--- config.mk ---
export PLATFORM = asap7
export DESIGN_NAME = fpu_share_arbiter
export DESIGN_NICKNAME = d
export VERILOG_FILES = /design/src/rtl/fpu_share_arbiter.sv
export SDC_FILE = /design/constraint.sdc
export NUM_CORES = 1
export LEC_CHECK = 0
export CAP_MARGIN = 5
export CORE_MARGIN = 1.2
export CORE_UTILIZATION = 71
export CORNER = BC
export CTS_BUF_LIST = BUFx4_ASAP7_75t_R
export DETAILED_ROUTE_END_ITERATION = 10
export DONT_BUFFER_PORTS = 1
export GPL_TIMING_DRIVEN = 1
export PLACE_DENSITY_LB_ADDON = 0.3
export SYNTH_ARGS = -nofsm -noshare
export SYNTH_HDL_FRONTEND = slang
export SYNTH_SLANG_ARGS = --single-unit
--- constraint.sdc ---
# times in ps, capacitances in fF
create_clock -name clk -period 395 [get_ports clk]
set_clock_uncertainty 15 [all_clocks]
set_input_delay 59.25 -clock clk [delete_from_list [all_inputs] [get_ports clk]]
set_output_delay 59.25 -clock clk [all_outputs]
set_load 10 [all_outputs]
--- src/rtl/fpu_share_arbiter.sv ---
// fpu_share_arbiter
//   Shares one FPU (sign-magnitude 8.8 operands, 2-bit op select, start/done
//   handshake, 32-bit result) among NREQ requesters. A round-robin grant is
//   taken in IDLE. The winner's operands are latched and the FPU is started
//   once. A watchdog bounds the wait for done. The result, or a timeout error,
//   is returned only to the granted requester.
//
// Ports
//   clk, reset         clock (rising edge), asynchronous active-low reset
//   req[NREQ]          request levels, held until ack
//   req_op/req_a/req_b packed per-requester op code (2b) and operands (17b)
//   ack[NREQ]          one-hot pulse: operands latched for that requester
//   rsp_valid[NREQ]    one-hot pulse: rsp_result/rsp_err valid for requester
//   rsp_result, rsp_err response payload; held until the next response
//   busy               high whenever the arbiter is not idle
//   fpu_start, fpu_S, fpu_sign_*, fpu_int_*, fpu_frac_*  FPU command side
//   fpu_result, fpu_done                                 FPU completion side
module fpu_share_arbiter #(
    parameter int unsigned NREQ    = 4,
    parameter int unsigned TIMEOUT = 64
) (
    input  logic                 clk,
    input  logic                 reset,
    input  logic [NREQ-1:0]      req,
    input  logic [2*NREQ-1:0]    req_op,
    input  logic [17*NREQ-1:0]   req_a,
    input  logic [17*NREQ-1:0]   req_b,
    output logic [NREQ-1:0]      ack,
    output logic [NREQ-1:0]      rsp_valid,
    output logic [31:0]          rsp_result,
    output logic                 rsp_err,
    output logic                 busy,
    output logic                 fpu_start,
    output logic [1:0]           fpu_S,
    output logic                 fpu_sign_a,
    output logic                 fpu_sign_b,
    output logic [7:0]           fpu_int_a,
    output logic [7:0]           fpu_frac_a,
    output logic [7:0]           fpu_int_b,
    output logic [7:0]           fpu_frac_b,
    input  logic [31:0]          fpu_result,
    input  logic                 fpu_done
);

    localparam int unsigned IW = (NREQ > 1) ? $clog2(NREQ) : 1;
    localparam int unsigned WW = (TIMEOUT > 1) ? $clog2(TIMEOUT) : 1;

    typedef enum logic [1:0] {IDLE, ISSUE, WAIT, RESP} state_t;

    state_t        state;
    logic [IW-1:0] ptr;
    logic [IW-1:0] owner;
    logic [WW-1:0] wdog;

    logic [IW-1:0] grant;
    logic [IW-1:0] cand;
    logic          grant_ok;
    logic [1:0]    op_arr [NREQ];
    logic [16:0]   a_arr  [NREQ];
    logic [16:0]   b_arr  [NREQ];

    always_comb begin
        for (int unsigned i = 0; i < NREQ; i++) begin
            op_arr[i] = req_op[2*i +: 2];
            a_arr[i]  = req_a[17*i +: 17];
            b_arr[i]  = req_b[17*i +: 17];
        end
    end

    // First requesting index at or above the pointer, wrapping past NREQ-1.
    always_comb begin
        grant    = '0;
        cand     = '0;
        grant_ok = 1'b0;
        for (int unsigned k = 0; k < NREQ; k++) begin
            cand = IW'((32'(ptr) + k) % NREQ);
            if (!grant_ok && req[cand]) begin
                grant    = cand;
                grant_ok = 1'b1;
            end
        end
    end

    always_ff @(posedge clk or negedge reset) begin
        if (!reset) begin
            state      <= IDLE;
            ptr        <= '0;
            owner      <= '0;
            wdog       <= '0;
            ack        <= '0;
            rsp_valid  <= '0;
            rsp_result <= '0;
            rsp_err    <= 1'b0;
            busy       <= 1'b0;
            fpu_start  <= 1'b0;
            fpu_S      <= '0;
            fpu_sign_a <= 1'b0;
            fpu_sign_b <= 1'b0;
            fpu_int_a  <= '0;
            fpu_frac_a <= '0;
            fpu_int_b  <= '0;
            fpu_frac_b <= '0;
        end else begin
            ack       <= '0;
            rsp_valid <= '0;
            fpu_start <= 1'b0;
            case (state)
                IDLE: begin
                    if (grant_ok) begin
                        fpu_S <= op_arr[grant];
                        {fpu_sign_a, fpu_int_a, fpu_frac_a} <= a_arr[grant];
                        {fpu_sign_b, fpu_int_b, fpu_frac_b} <= b_arr[grant];
                        ack   <= {{(NREQ-1){1'b0}}, 1'b1} << grant;
                        owner <= grant;
                        ptr   <= (grant == IW'(NREQ-1)) ? '0 : grant + 1'b1;
                        busy  <= 1'b1;
                        state <= ISSUE;
                    end
                end
                ISSUE: begin
                    fpu_start <= 1'b1;
                    wdog      <= '0;
                    state     <= WAIT;
                end
                WAIT: begin
                    // done is tested first so it wins over a coinciding timeout
                    if (fpu_done) begin
                        rsp_result <= fpu_result;
                        rsp_err    <= 1'b0;
                        rsp_valid  <= {{(NREQ-1){1'b0}}, 1'b1} << owner;
                        state      <= RESP;
                    end else if (wdog == WW'(TIMEOUT-1)) begin
                        rsp_result <= '0;
                        rsp_err    <= 1'b1;
                        rsp_valid  <= {{(NREQ-1){1'b0}}, 1'b1} << owner;
                        state      <= RESP;
                    end else begin
                        wdog <= wdog + 1'b1;
                    end
                end
                RESP: begin
                    busy  <= 1'b0;
                    state <= IDLE;
                end
                default: state <= IDLE;
            endcase
        end
    end

endmodule

After elaboration in Yosys (flattened, before gate mapping)
Index checks and enable logic that the tools add are counted.
{ "classes": {"bitwise": 1, "reduce_logical": 15, "n_lt_le_gt_ge": 5, "add_sub_neg": 5, "eq_ne": 9, "n_shift": 2, "n_mux": 45} }
{ "op_table": {"columns": ["op", "count"], "rows": [
  ["binary-select mux 17 bit (select 2 bit)", 2],
  ["2-to-1 mux 17 bit", 4],
  ["2-to-1 mux 32 bit", 2],
  ["2-to-1 mux 2 bit", 10],
  ["2-to-1 mux 4 bit", 5],
  ["< comparator 2 x 3 -> 1 bit (second input constant)", 4],
  ["2-to-1 mux 1 bit", 12],
  ["2-to-1 mux 6 bit", 2],
  ["one-hot mux 6 bit (2 select lines)", 1],
  ["binary-select mux 1 bit (select 2 bit)", 4],
  ["one-hot mux 2 bit (4 select lines)", 1],
  ["AND reduction 2 bit", 4],
  ["<< shifter 1 x 2 -> 4 bit (first input constant)", 2],
  ["adder 6 x 1 -> 6 bit (second input constant)", 1],
  ["== test 2 bit (second input constant)", 3],
  ["== test 6 bit (second input constant)", 1],
  ["inequality test 2 bit (second input constant)", 3],
  ["nonzero test 2 bit", 3],
  ["adder 2 x 1 -> 2 bit (second input constant)", 2],
  ["adder 2 bit (second input constant)", 2],
  ["binary-select mux 2 bit (select 2 bit)", 1],
  [">= comparator 3 bit (second input constant)", 1],
  ["logical AND 1 bit", 3],
  ["logical NOT 1 bit", 3],
  ["other kinds (6)", 6]
]} }
{ "word_totals": {"output_inout_bits": 79, "reg_bits": 91, "inputBits": 183, "word_cells": 99} }

Longest topological paths before layout
Gate-level depths: netlist (run 1).
{ "depth": {"ltp_word": 16, "depth_mapped": 9, "depth_no_buf": 5} }

Worst setup path before layout (run 1)
No wires, ideal clock.
{ "synth_timing": {"kind": "in2reg", "startpoint": "input req[2]", "endpoint": "register fpu_S[1]", "arrival_time_ps": 206.2, "cell_stages": 7, "t_required_ps": 374.0, "setup_slack_ps": 167.8, "n_path_buf": 2, "cell_sequence": "OR4x1 -> AND3x1 -> OA211x2 -> BUFx6f -> BUFx6f -> OA31x2 -> OR4x1"} }
{ "synth_between": {"elab_chain_cells": 16, "elab_cells_between_ends": 27, "cone_classes": "mux (19); bitwise (1); reduce/logical (7)"} }
{ "synth_rtl": {"columns": ["element", "line_no", "text"], "rows": [
  ["start, declared", "24", "input logic [NREQ-1:0] req,"],
  ["binary-select mux 1 bit (select 2 bit)", "77", "if (!grant_ok && req[cand]) begin"],
  ["2-to-1 mux 1 bit (implied by the code)", "77", null],
  ["2-to-1 mux 1 bit", "77", null],
  ["logical NOT 1 bit", "77", null],
  ["logical AND 1 bit", "77", null],
  ["2-to-1 mux 1 bit", "77", null],
  ["logical NOT 1 bit", "77", null],
  ["logical AND 1 bit", "77", null],
  ["2-to-1 mux 1 bit", "77", null],
  ["logical NOT 1 bit", "77", null],
  ["logical AND 1 bit", "77", null],
  ["2-to-1 mux 2 bit", "77", null],
  ["NOT 2 -> 3 bit (implied by the code)", "110", "fpu_S <= op_arr[grant];"],
  ["binary-select mux 2 bit (select 2 bit)", "110", null],
  ["2-to-1 mux 2 bit (implied by the code) (2 in a row)", "110", null],
  ["end signal, assigned", "110", null],
  ["end, declared", "34", "output logic [1:0] fpu_S,"]
]} }
Parallel ways exist; a longest one is shown, timed or not. The select of a mux whose other input is x is not followed.
A chain may end at the register's enable or synchronous reset.

Final worst setup path (run 1)
{ "layout_timing": {"startpoint": "register ptr[0]", "endpoint": "register fpu_int_a[5]"} }
{ "layout_between": {"elab_chain_cells": 16, "elab_cells_between_ends": 30, "cone_classes": "add/sub (3); mux (19); bitwise (1); reduce/logical (7)"} }
{ "layout_rtl": {"columns": ["element", "line_no", "text"], "rows": [
  ["start, declared", "51", "logic [IW-1:0] ptr;"],
  ["start signal, assigned", "115", "ptr <= (grant == IW'(NREQ-1)) ? '0 : grant + 1'b1;"],
  ["branches (longest 16 deep; another with adder 2 x 1 -> 2 bit)", null, null],
  ["end signal, assigned", "111", "{fpu_sign_a, fpu_int_a, fpu_frac_a} <= a_arr[grant];"],
  ["end, declared", "37", "output logic [7:0] fpu_int_a,"]
]} }
Several ways; the timed one is not identified. The select of a mux whose other input is x is not followed.

==> flow_summary_export.csv, run 1 <==
group,metric,value,unit
outcome,status,"finished, final reports clean",
routing,viasPerCell,9.09,
clocking,cts_tree,"built",
power_and_ir_drop,max-vdd-ir-drop,8.64,mV
yosys,avgSynthCellArea,0.139,um^2
clocking,clock-sinks,91,
yosys,ys_ff_latch,91,
yosys,synth-xor-area-share,0,%
setup_path,required,417,ps
timing,setup_viol,0,
power_and_ir_drop,seqPwrFrac,26.7,%
placed_design,gp_congestion,0.606,
yosys,synthAdderAreaFrac,0,%
power_and_ir_drop,p_per_area,22000,nW/um^2
routing,route.detailed.drc,0,
setup_path,crit_type,"register to register",
global_routing,gr-total-overflow,0,
finish,multi_input_area,55.5,um^2
timing,tns,0,ps
floorplan,die_h,14.3,um
routing,via_count,8055,
setup_path,path_cells,"INVx1 > OA211x2 > OA31x2 > OR4x1",
finish,antennaDiodeCount,0,
power_and_ir_drop,switching_power,1.27,mW
clocking,clk_latency,49,ps
placed_design,numPortBuffers,0,
routing,wl_per_cell,2.92,um
floorplan,initial_core_util,73.2,%
yosys,synth_area,101,um^2
clocking,cts_max_path_buffers,2,
finish,drive_gt1_share,33.0,%
yosys,seq_area_frac_synth,34.2,%
finish,final-seq-area,34.5,um^2
setup_path,crit_arrival,330,ps
yosys,synth_comb_area_leader,"compound AO/OA/AOI/OAI gates",
floorplan,io_pins,262,
timing,relSlewSlack,43.7,%
power_and_ir_drop,clock_power_share,8.7,%
power_and_ir_drop,internal-power,1.08,mW
clocking,path_clk_slew,22,ps
timing,finalMaxSlewViolations,0,
clocking,cts_root_buf,"BUFx4",
power_and_ir_drop,p_comb_share,64.6,%
worst_hold_path,worst_hold_path_type,"primary input to register",
timing,worst_pin_slew,180,ps
finish,fillCellCount,631,
yosys,synth.distinct_cells,32,
routing,first_pass_iters,4,
floorplan,die_x,14.3,um
global_routing,grt_pass1_vias,7057,
yosys,synthArstFlopShare,100,%
finish,nets,978,
setup_path,cp-end-kind,"register",
job,max_cap_violations,0,
timing,period_share,78.0,%
yosys,synth_ff_type,"DFFASRHQNx1",
timing,period_needed,308,ps
yosys,ys_warn_count,1,
routing,antenna_left,0,
global_routing,grt_first_pass_wirelength,3860,um
placed_design,place_ws,97.3,ps
routing,finalWirelength,2590,um
finish,area_growth,5.85,%
global_routing,gr-usage-all-layers,14.6,%
timing,rsz0062_at_grt,"no",
setup_path,cp_slowest_cell,"INVx1",
floorplan,dieArea,205,um^2
yosys,synth_compound_area_share,31.4,%
timing,worst_slack,86.9,ps
clocking,cts_setup_buffers,0,
yosys,yosys.area_share.simple,23.5,%
clocking,cts_buffers,9,
routing,drtIter0Drc,203,
setup_path,path_max_fanout,36,
global_routing,grt_max_degree,92,
setup_path,crit_path_start_kind,"register",
power_and_ir_drop,p_sw_share,54.2,%
floorplan,rows,43,
clocking,htreeDepth,3,
timing,max_freq,3250,MHz
yosys,syn_inst,728,
power_and_ir_drop,p_leak,51.3,nW
floorplan,coreArea,138,um^2
placed_design,dp_hpwl,1830,um
timing,finalHoldViolCount,0,
setup_path,cp_slowest_stage_delay,103,ps
-- flip-flops by register name (all words and copies together), names as in the netlist, 2 cells and up --
name,flops
ack,4
fpu_S,2
fpu_frac_a,8
fpu_frac_b,8
fpu_int_a,8
fpu_int_b,8
owner,2
ptr,2
rsp_result,32
rsp_valid,4
state,2
wdog,6
-- Yosys cell counts, types with 2 or more instances --
cell	count	share of area, %
NAND2x1	7	0.61
INVx1	93	4.0
OR5x1	2	0.23
DFFASRHQNx1	91	34
AND3x1	44	3.8
BUFx2	76	5.5
OR4x1	38	3.8
AO21x1	11	0.95
AND4x1	72	7.3
BUFx6f	6	0.87
NOR2x1	2	0.17
OA211x2	39	4.5
OA21x2	2	0.20
AOI21x1	3	0.35
OR2x2	3	0.26
BUFx3	3	0.26
OAI21x1	4	0.46
OA31x2	72	16
AO22x1	36	4.7
OR3x1	3	0.26
AND2x2	77	6.7
AO32x1	33	3.8
AOI221x1	2	0.40
-- cells in the final DEF, fill, tap and decap left out --
cell | Yosys | routed
AND2x2 | 77 | 77
AOI221x1 | 2 | 2
INVx2 | 1 | 1
AND4x1 | 72 | 72
INVx5 | 0 | 1
BUFx8 | 0 | 1
BUFx3 | 3 | 15
OR4x1 | 38 | 38
AO22x1 | 36 | 36
INVx1 | 93 | 93
BUFx10 | 0 | 1
AO221x1 | 1 | 1
OAI21x1 | 4 | 4
DFFASRHQNx1 | 91 | 91
NAND3x1 | 1 | 1
OR3x1 | 3 | 3
TIEHIx1 | 1 | 91
INVx4 | 0 | 2
AO21x1 | 11 | 11
AO32x1 | 33 | 33
AND3x1 | 44 | 44
AOI21x1 | 3 | 3
AND3x2 | 1 | 1
AND2x4 | 1 | 1
CKINVDCx5p33 | 0 | 2
OA211x2 | 39 | 39
AOI211x1 | 1 | 1
AOI22x1 | 1 | 1
BUFx4 | 0 | 10
BUFx2 | 76 | 35
OR2x2 | 3 | 3
INVx3 | 0 | 1
NAND2x1 | 7 | 7
OR5x1 | 2 | 2
OA21x2 | 2 | 2
NOR2x1 | 2 | 2
OA31x2 | 72 | 72
-- timing repair --
action                     CTS  global route
hold endpoints to repair   125             2
hold buffers                35             1
setup endpoints to repair    0             0
-- worst max-delay path, delay by kind of cell (launching register included) --
kind	cells	cell delay, ps
AO/OA/AOI/OAI	2	65
AND/OR/NAND/NOR	1	12
buffers and inverters	1	103
flip-flops	1	90
-- per-layer routing --
metal	vias up	routed length [um]	global-route usage, %
M1	2750	-	-
M2	4198	701	27.9
M3	907	1180	28.0
M4	198	497	9.40
M5	2	208	6.79
M6	0	0	0
M7	-	0	0
-- power groups by stage --
stage | combinational (mW) | clock (mW) | sequential, mW
6_report | 1.52 | 0.204 | 0.628
4_1_cts | 1.51 | 0.204 | 0.627
3_5_place_dp | 1.49 | 0 | 0.637
2_1_floorplan | 1.49 | 0 | 0.605
3_3_place_gp | 1.46 | 0 | 0.635
5_1_grt | 1.56 | 0.212 | 0.635
-- cell type report --
type                            count  share of cell area, %
Multi-Input combinational cell    456                   51.9
Clock buffer                       10                  0.955
Clock inverter                      6                  0.928
Tie cell                           91                   3.72
Sequential cell                    91                   32.3
Inverter                           94                   3.86
Tap cell                           86                   2.35
Timing Repair Buffer               52                   3.97
-- worst paths after layout --
check	start	to	slack [ps]	depth (start not counted)
setup / recovery	ptr[0]$_DFFE_PN0P_	fpu_int_a[5]$_DFFE_PN0P_	87	4
hold / removal	fpu_result[21]	rsp_result[21]$_DFFE_PN0P_	7	2
setup reg to reg	ptr[0]$_DFFE_PN0P_	fpu_int_a[5]$_DFFE_PN0P_	87	4
hold reg to reg	wdog[5]$_DFFE_PN0P_	wdog[5]$_DFFE_PN0P_	25	1
max in group asynchronous	reset	fpu_int_a[0]$_DFFE_PN0P_	312	2
min in group asynchronous	reset	rsp_result[5]$_DFFE_PN0P_	8	2
-- cells by family after synthesis --
kind of cell / Yosys count
buffers and inverters: 180
AO/OA/AOI/OAI: 205
other: 1
flip-flops: 91
AND/OR/NAND/NOR: 251
-- metrics by stage --
step	util [%]	total power, mW	hold WS, ps	cells	cell area [um^2]
2_1_floorplan	-	2.09	22.8	818	105
3_3_place_gp	73.9	2.10	24.6	833	102
3_5_place_dp	74.0	2.13	25.0	834	102
4_1_cts	77.4	2.34	4.63	885	107
5_1_grt	77.5	2.40	4.82	886	107
6_report	77.5	2.35	6.95	886	107
No activity file was read; power rests on OpenSTA's default activity.
==> run 2: changes to the inputs <==
--- a/config.mk
+++ b/config.mk
@@ -5,9 +5,10 @@
 export SDC_FILE = /design/constraint.sdc
 export NUM_CORES = 1
 export LEC_CHECK = 0
+export ABC_AREA = 1
 export CAP_MARGIN = 5
 export CORE_MARGIN = 1.2
-export CORE_UTILIZATION = 71
+export CORE_UTILIZATION = 65
 export CORNER = BC
 export CTS_BUF_LIST = BUFx4_ASAP7_75t_R
 export DETAILED_ROUTE_END_ITERATION = 10
==> constraint.sdc (replaced) <==
# times in ps, capacitances in fF
create_clock -name clk -period 290 [get_ports clk]
set_clock_uncertainty 15 [all_clocks]
set_input_delay 43.5 -clock clk [delete_from_list [all_inputs] [get_ports clk]]
set_output_delay 43.5 -clock clk [all_outputs]
set_load 10 [all_outputs]
==> run 2 against run 1 <==
Effect of this change: count of clock-buffer cells in the layout fell by 1; sequential share of layout area fell by 4.0 points; non-clock buffer count rose by 206; first-iteration DRC count rose by 16%; hold slack got worse by 5.0 ps; die area rose by 4.1%; synthesized cell count rose by 1.5%; via count rose by 0.81%.
==> flow_summary_export.csv, run 2 <==
group,metric,value,unit
yosys,synth_ff_type,"DFFASRHQNx1",
routing,finalWirelength,2760,um
yosys,synth_area,97.0,um^2
routing,drtIter0Drc,236,
timing,setup_viol,0,
yosys,ys_warn_count,1,
setup_path,startpoint,"ptr[0]$_DFFE_PN0P_",
timing,relSlewSlack,54.4,%
yosys,synth.most_common_cell,"OAI21x1",
yosys,seq_area_frac_synth,35.6,%
job,max_cap_violations,0,
finish,area_growth,25.6,%
routing,wl_m4,478,um
yosys,synthTopCellsByCount,"OAI21x1, INVx1, NAND2x1",
routing,first_pass_iters,4,
floorplan,dieArea,214,um^2
clocking,clock-sinks,91,
finish,multi_input_area,51.9,um^2
timing,finalMaxSlewViolations,0,
setup_path,r2r_cells,12,
clocking,clk_latency,50,ps
setup_path,crit_arrival,306,ps
setup_path,endpoint,"fpu_frac_a[2]$_DFFE_PN0P_",
global_routing,gr-usage-all-layers,15.3,%
finish,antennaDiodeCount,0,
routing,antenna_left,0,
yosys,synth_area_leaders,"DFFASRHQNx1, OAI21x1, NAND3x1, NAND2x1, INVx1",
setup_path,cp-end-kind,"register",
finish,final_common_cell,"BUFx2",
finish,drive_gt1_share,28.1,%
clocking,cts_tree,"built",
global_routing,grt_pass1_vias,7650,
worst_hold_path,worst_hold_path_type,"primary input to register",
finish,largest_reg_flops,32,
routing,m2_length,750,um
floorplan,coreArea,144,um^2
yosys,synth_top_area_share,35.6,%
clocking,htreeDepth,3,
setup_path,r2r_start,"ptr[0]$_DFFE_PN0P_",
routing,route.detailed.drc,0,
floorplan,initial_core_util,67.2,%
outcome,status,"finished, final reports clean",
finish,layout_common_cells,"BUFx2, OAI21x1, INVx1",
routing,viasPerCell,7.12,
timing,worst_pin_slew,146,ps
setup_path,crit_path_start_kind,"register",
timing,tns,0,ps
floorplan,io_pins,262,
setup_path,path_max_fanout,16,
yosys,synth.distinct_cells,28,
yosys,syn_inst,739,
clocking,cts_buffers,9,
setup_path,crit_type,"register to register",
clocking,cts_max_path_buffers,2,
routing,wl_m3,1360,um
setup_path,reg2reg_to,"fpu_frac_a[2]$_DFFE_PN0P_",
setup_path,required,310,ps
floorplan,die_h,14.6,um
timing,max_freq,3500,MHz
finish,fillCellCount,485,
floorplan,die_x,14.6,um
clocking,path_clk_slew,22,ps
clocking,cts_root_buf,"BUFx4",
global_routing,gr-total-overflow,0,
finish,final-seq-area,34.5,um^2
yosys,ys_ff_latch,91,
finish,final_cell_area,122,um^2
floorplan,rows,44,
placed_design,dp_hpwl,1760,um
timing,finalHoldViolCount,0,
finish,top_register,"rsp_result",
global_routing,grt_first_pass_wirelength,4120,um
routing,via_count,8120,
routing,wl_per_cell,2.42,um
timing,period_needed,286,ps
finish,nets,1230,
yosys,avgSynthCellArea,0.131,um^2
global_routing,grt_max_degree,92,
placed_design,numPortBuffers,0,
placed_design,placed_area,103,um^2
yosys,yosysTopAreaCell,"DFFASRHQNx1",
yosys,synthArstFlopShare,100,%
timing,period_share,98.6,%
placed_design,gp_congestion,0.565,
setup_path,rrSetupSlack,4,ps
run 2: cell types whose count changed after synthesis, moves of 45 or more:
| cell | before | now |
|---|---|---|
| AND2x2 | 77 | 3 |
| AND4x1 | 72 | 0 |
| BUFx2 | 76 | 30 |
| INVx1 | 93 | 138 |
| NAND2x1 | 7 | 97 |
| NAND3x1 | 1 | 72 |
| NOR2x1 | 2 | 55 |
| OA31x2 | 72 | 0 |
| OAI21x1 | 4 | 150 |
run 2: critical path, stage by stage (launching register included):
cell         delay (ps)
DFFASRHQNx1          45
BUFx6f               21
INVx3                14
NAND2x1              13
AOI21x1              18
NOR2x1               23
AND2x2               23
NOR2x2               12
BUFx3                30
OAI21x1              13
NAND2x1              14
OAI21x1              10
OAI21x1              11
run 2: timing repair:
item,4_1_cts,5_1_grt
hold endpoints to repair,159,32
setup buffers,0,10
setup endpoints to repair,0,36
hold buffers,185,25
run 2: kinds of logic after synthesis:
group / count (synthesis) / synth area share (%)
flip-flops: 91 / 35.6
AO/OA/AOI/OAI: 204 / 24.8
other: 1 / 0.0451
buffers and inverters: 193 / 11.1
AND/OR/NAND/NOR: 247 / 28.0
XOR/XNOR: 3 / 0.496
run 2: cell type report:
cell class              count  area share (%)
tie cells                  91            3.27
clock buffers               9           0.754
clock inverters             7           0.658
inverters                 142            5.17
flip-flops and latches     91            28.3
multi-input cells         454            42.6
repair buffers            258            17.2
well taps                  88            2.11
run 2: how the worst min path moves through the flow:
stage                  start                         to  slack, ps  cells after the start
2_1_floorplan          reset           ack[0]$_DFF_PN0_         12                      0
3_3_place_gp           reset  rsp_result[8]$_DFFE_PN0P_         16                      0
3_5_place_dp           reset  rsp_result[6]$_DFFE_PN0P_         18                      0
4_1_cts            req_a[23]  fpu_frac_a[6]$_DFFE_PN0P_         -4                      4
5_1_grt        fpu_result[8]  rsp_result[8]$_DFFE_PN0P_       0.05                      3
6_report       fpu_result[8]  rsp_result[8]$_DFFE_PN0P_          2                      3
run 2: per-layer routing:
layer / share of wire, % / GRT usage [%]
M2: 27 / 29.7
M3: 49 / 31.2
M4: 17 / 7.77
M5: 6.4 / 6.31
M6: 0 / 0
M7: 0 / 0
run 2: through the flow:
stage / hold slack (ps) / setup WS [ps] / utilization [%] / cells
4_1_cts: -4.39 / 0.0454 / 82.3 / 1105
6_report: 1.97 / 4.19 / 84.4 / 1140
3_3_place_gp: 16.1 / 9.38 / 71.7 / 904
3_5_place_dp: 18.1 / 5.53 / 71.7 / 904
5_1_grt: 0.0466 / -2.76 / 84.4 / 1140
2_1_floorplan: 11.6 / 16.6 / - / 829
Power of run 2 is left out: the tool's default activity adds up to more than one toggle a clock period on the data nets, which glitch-free logic cannot reach.
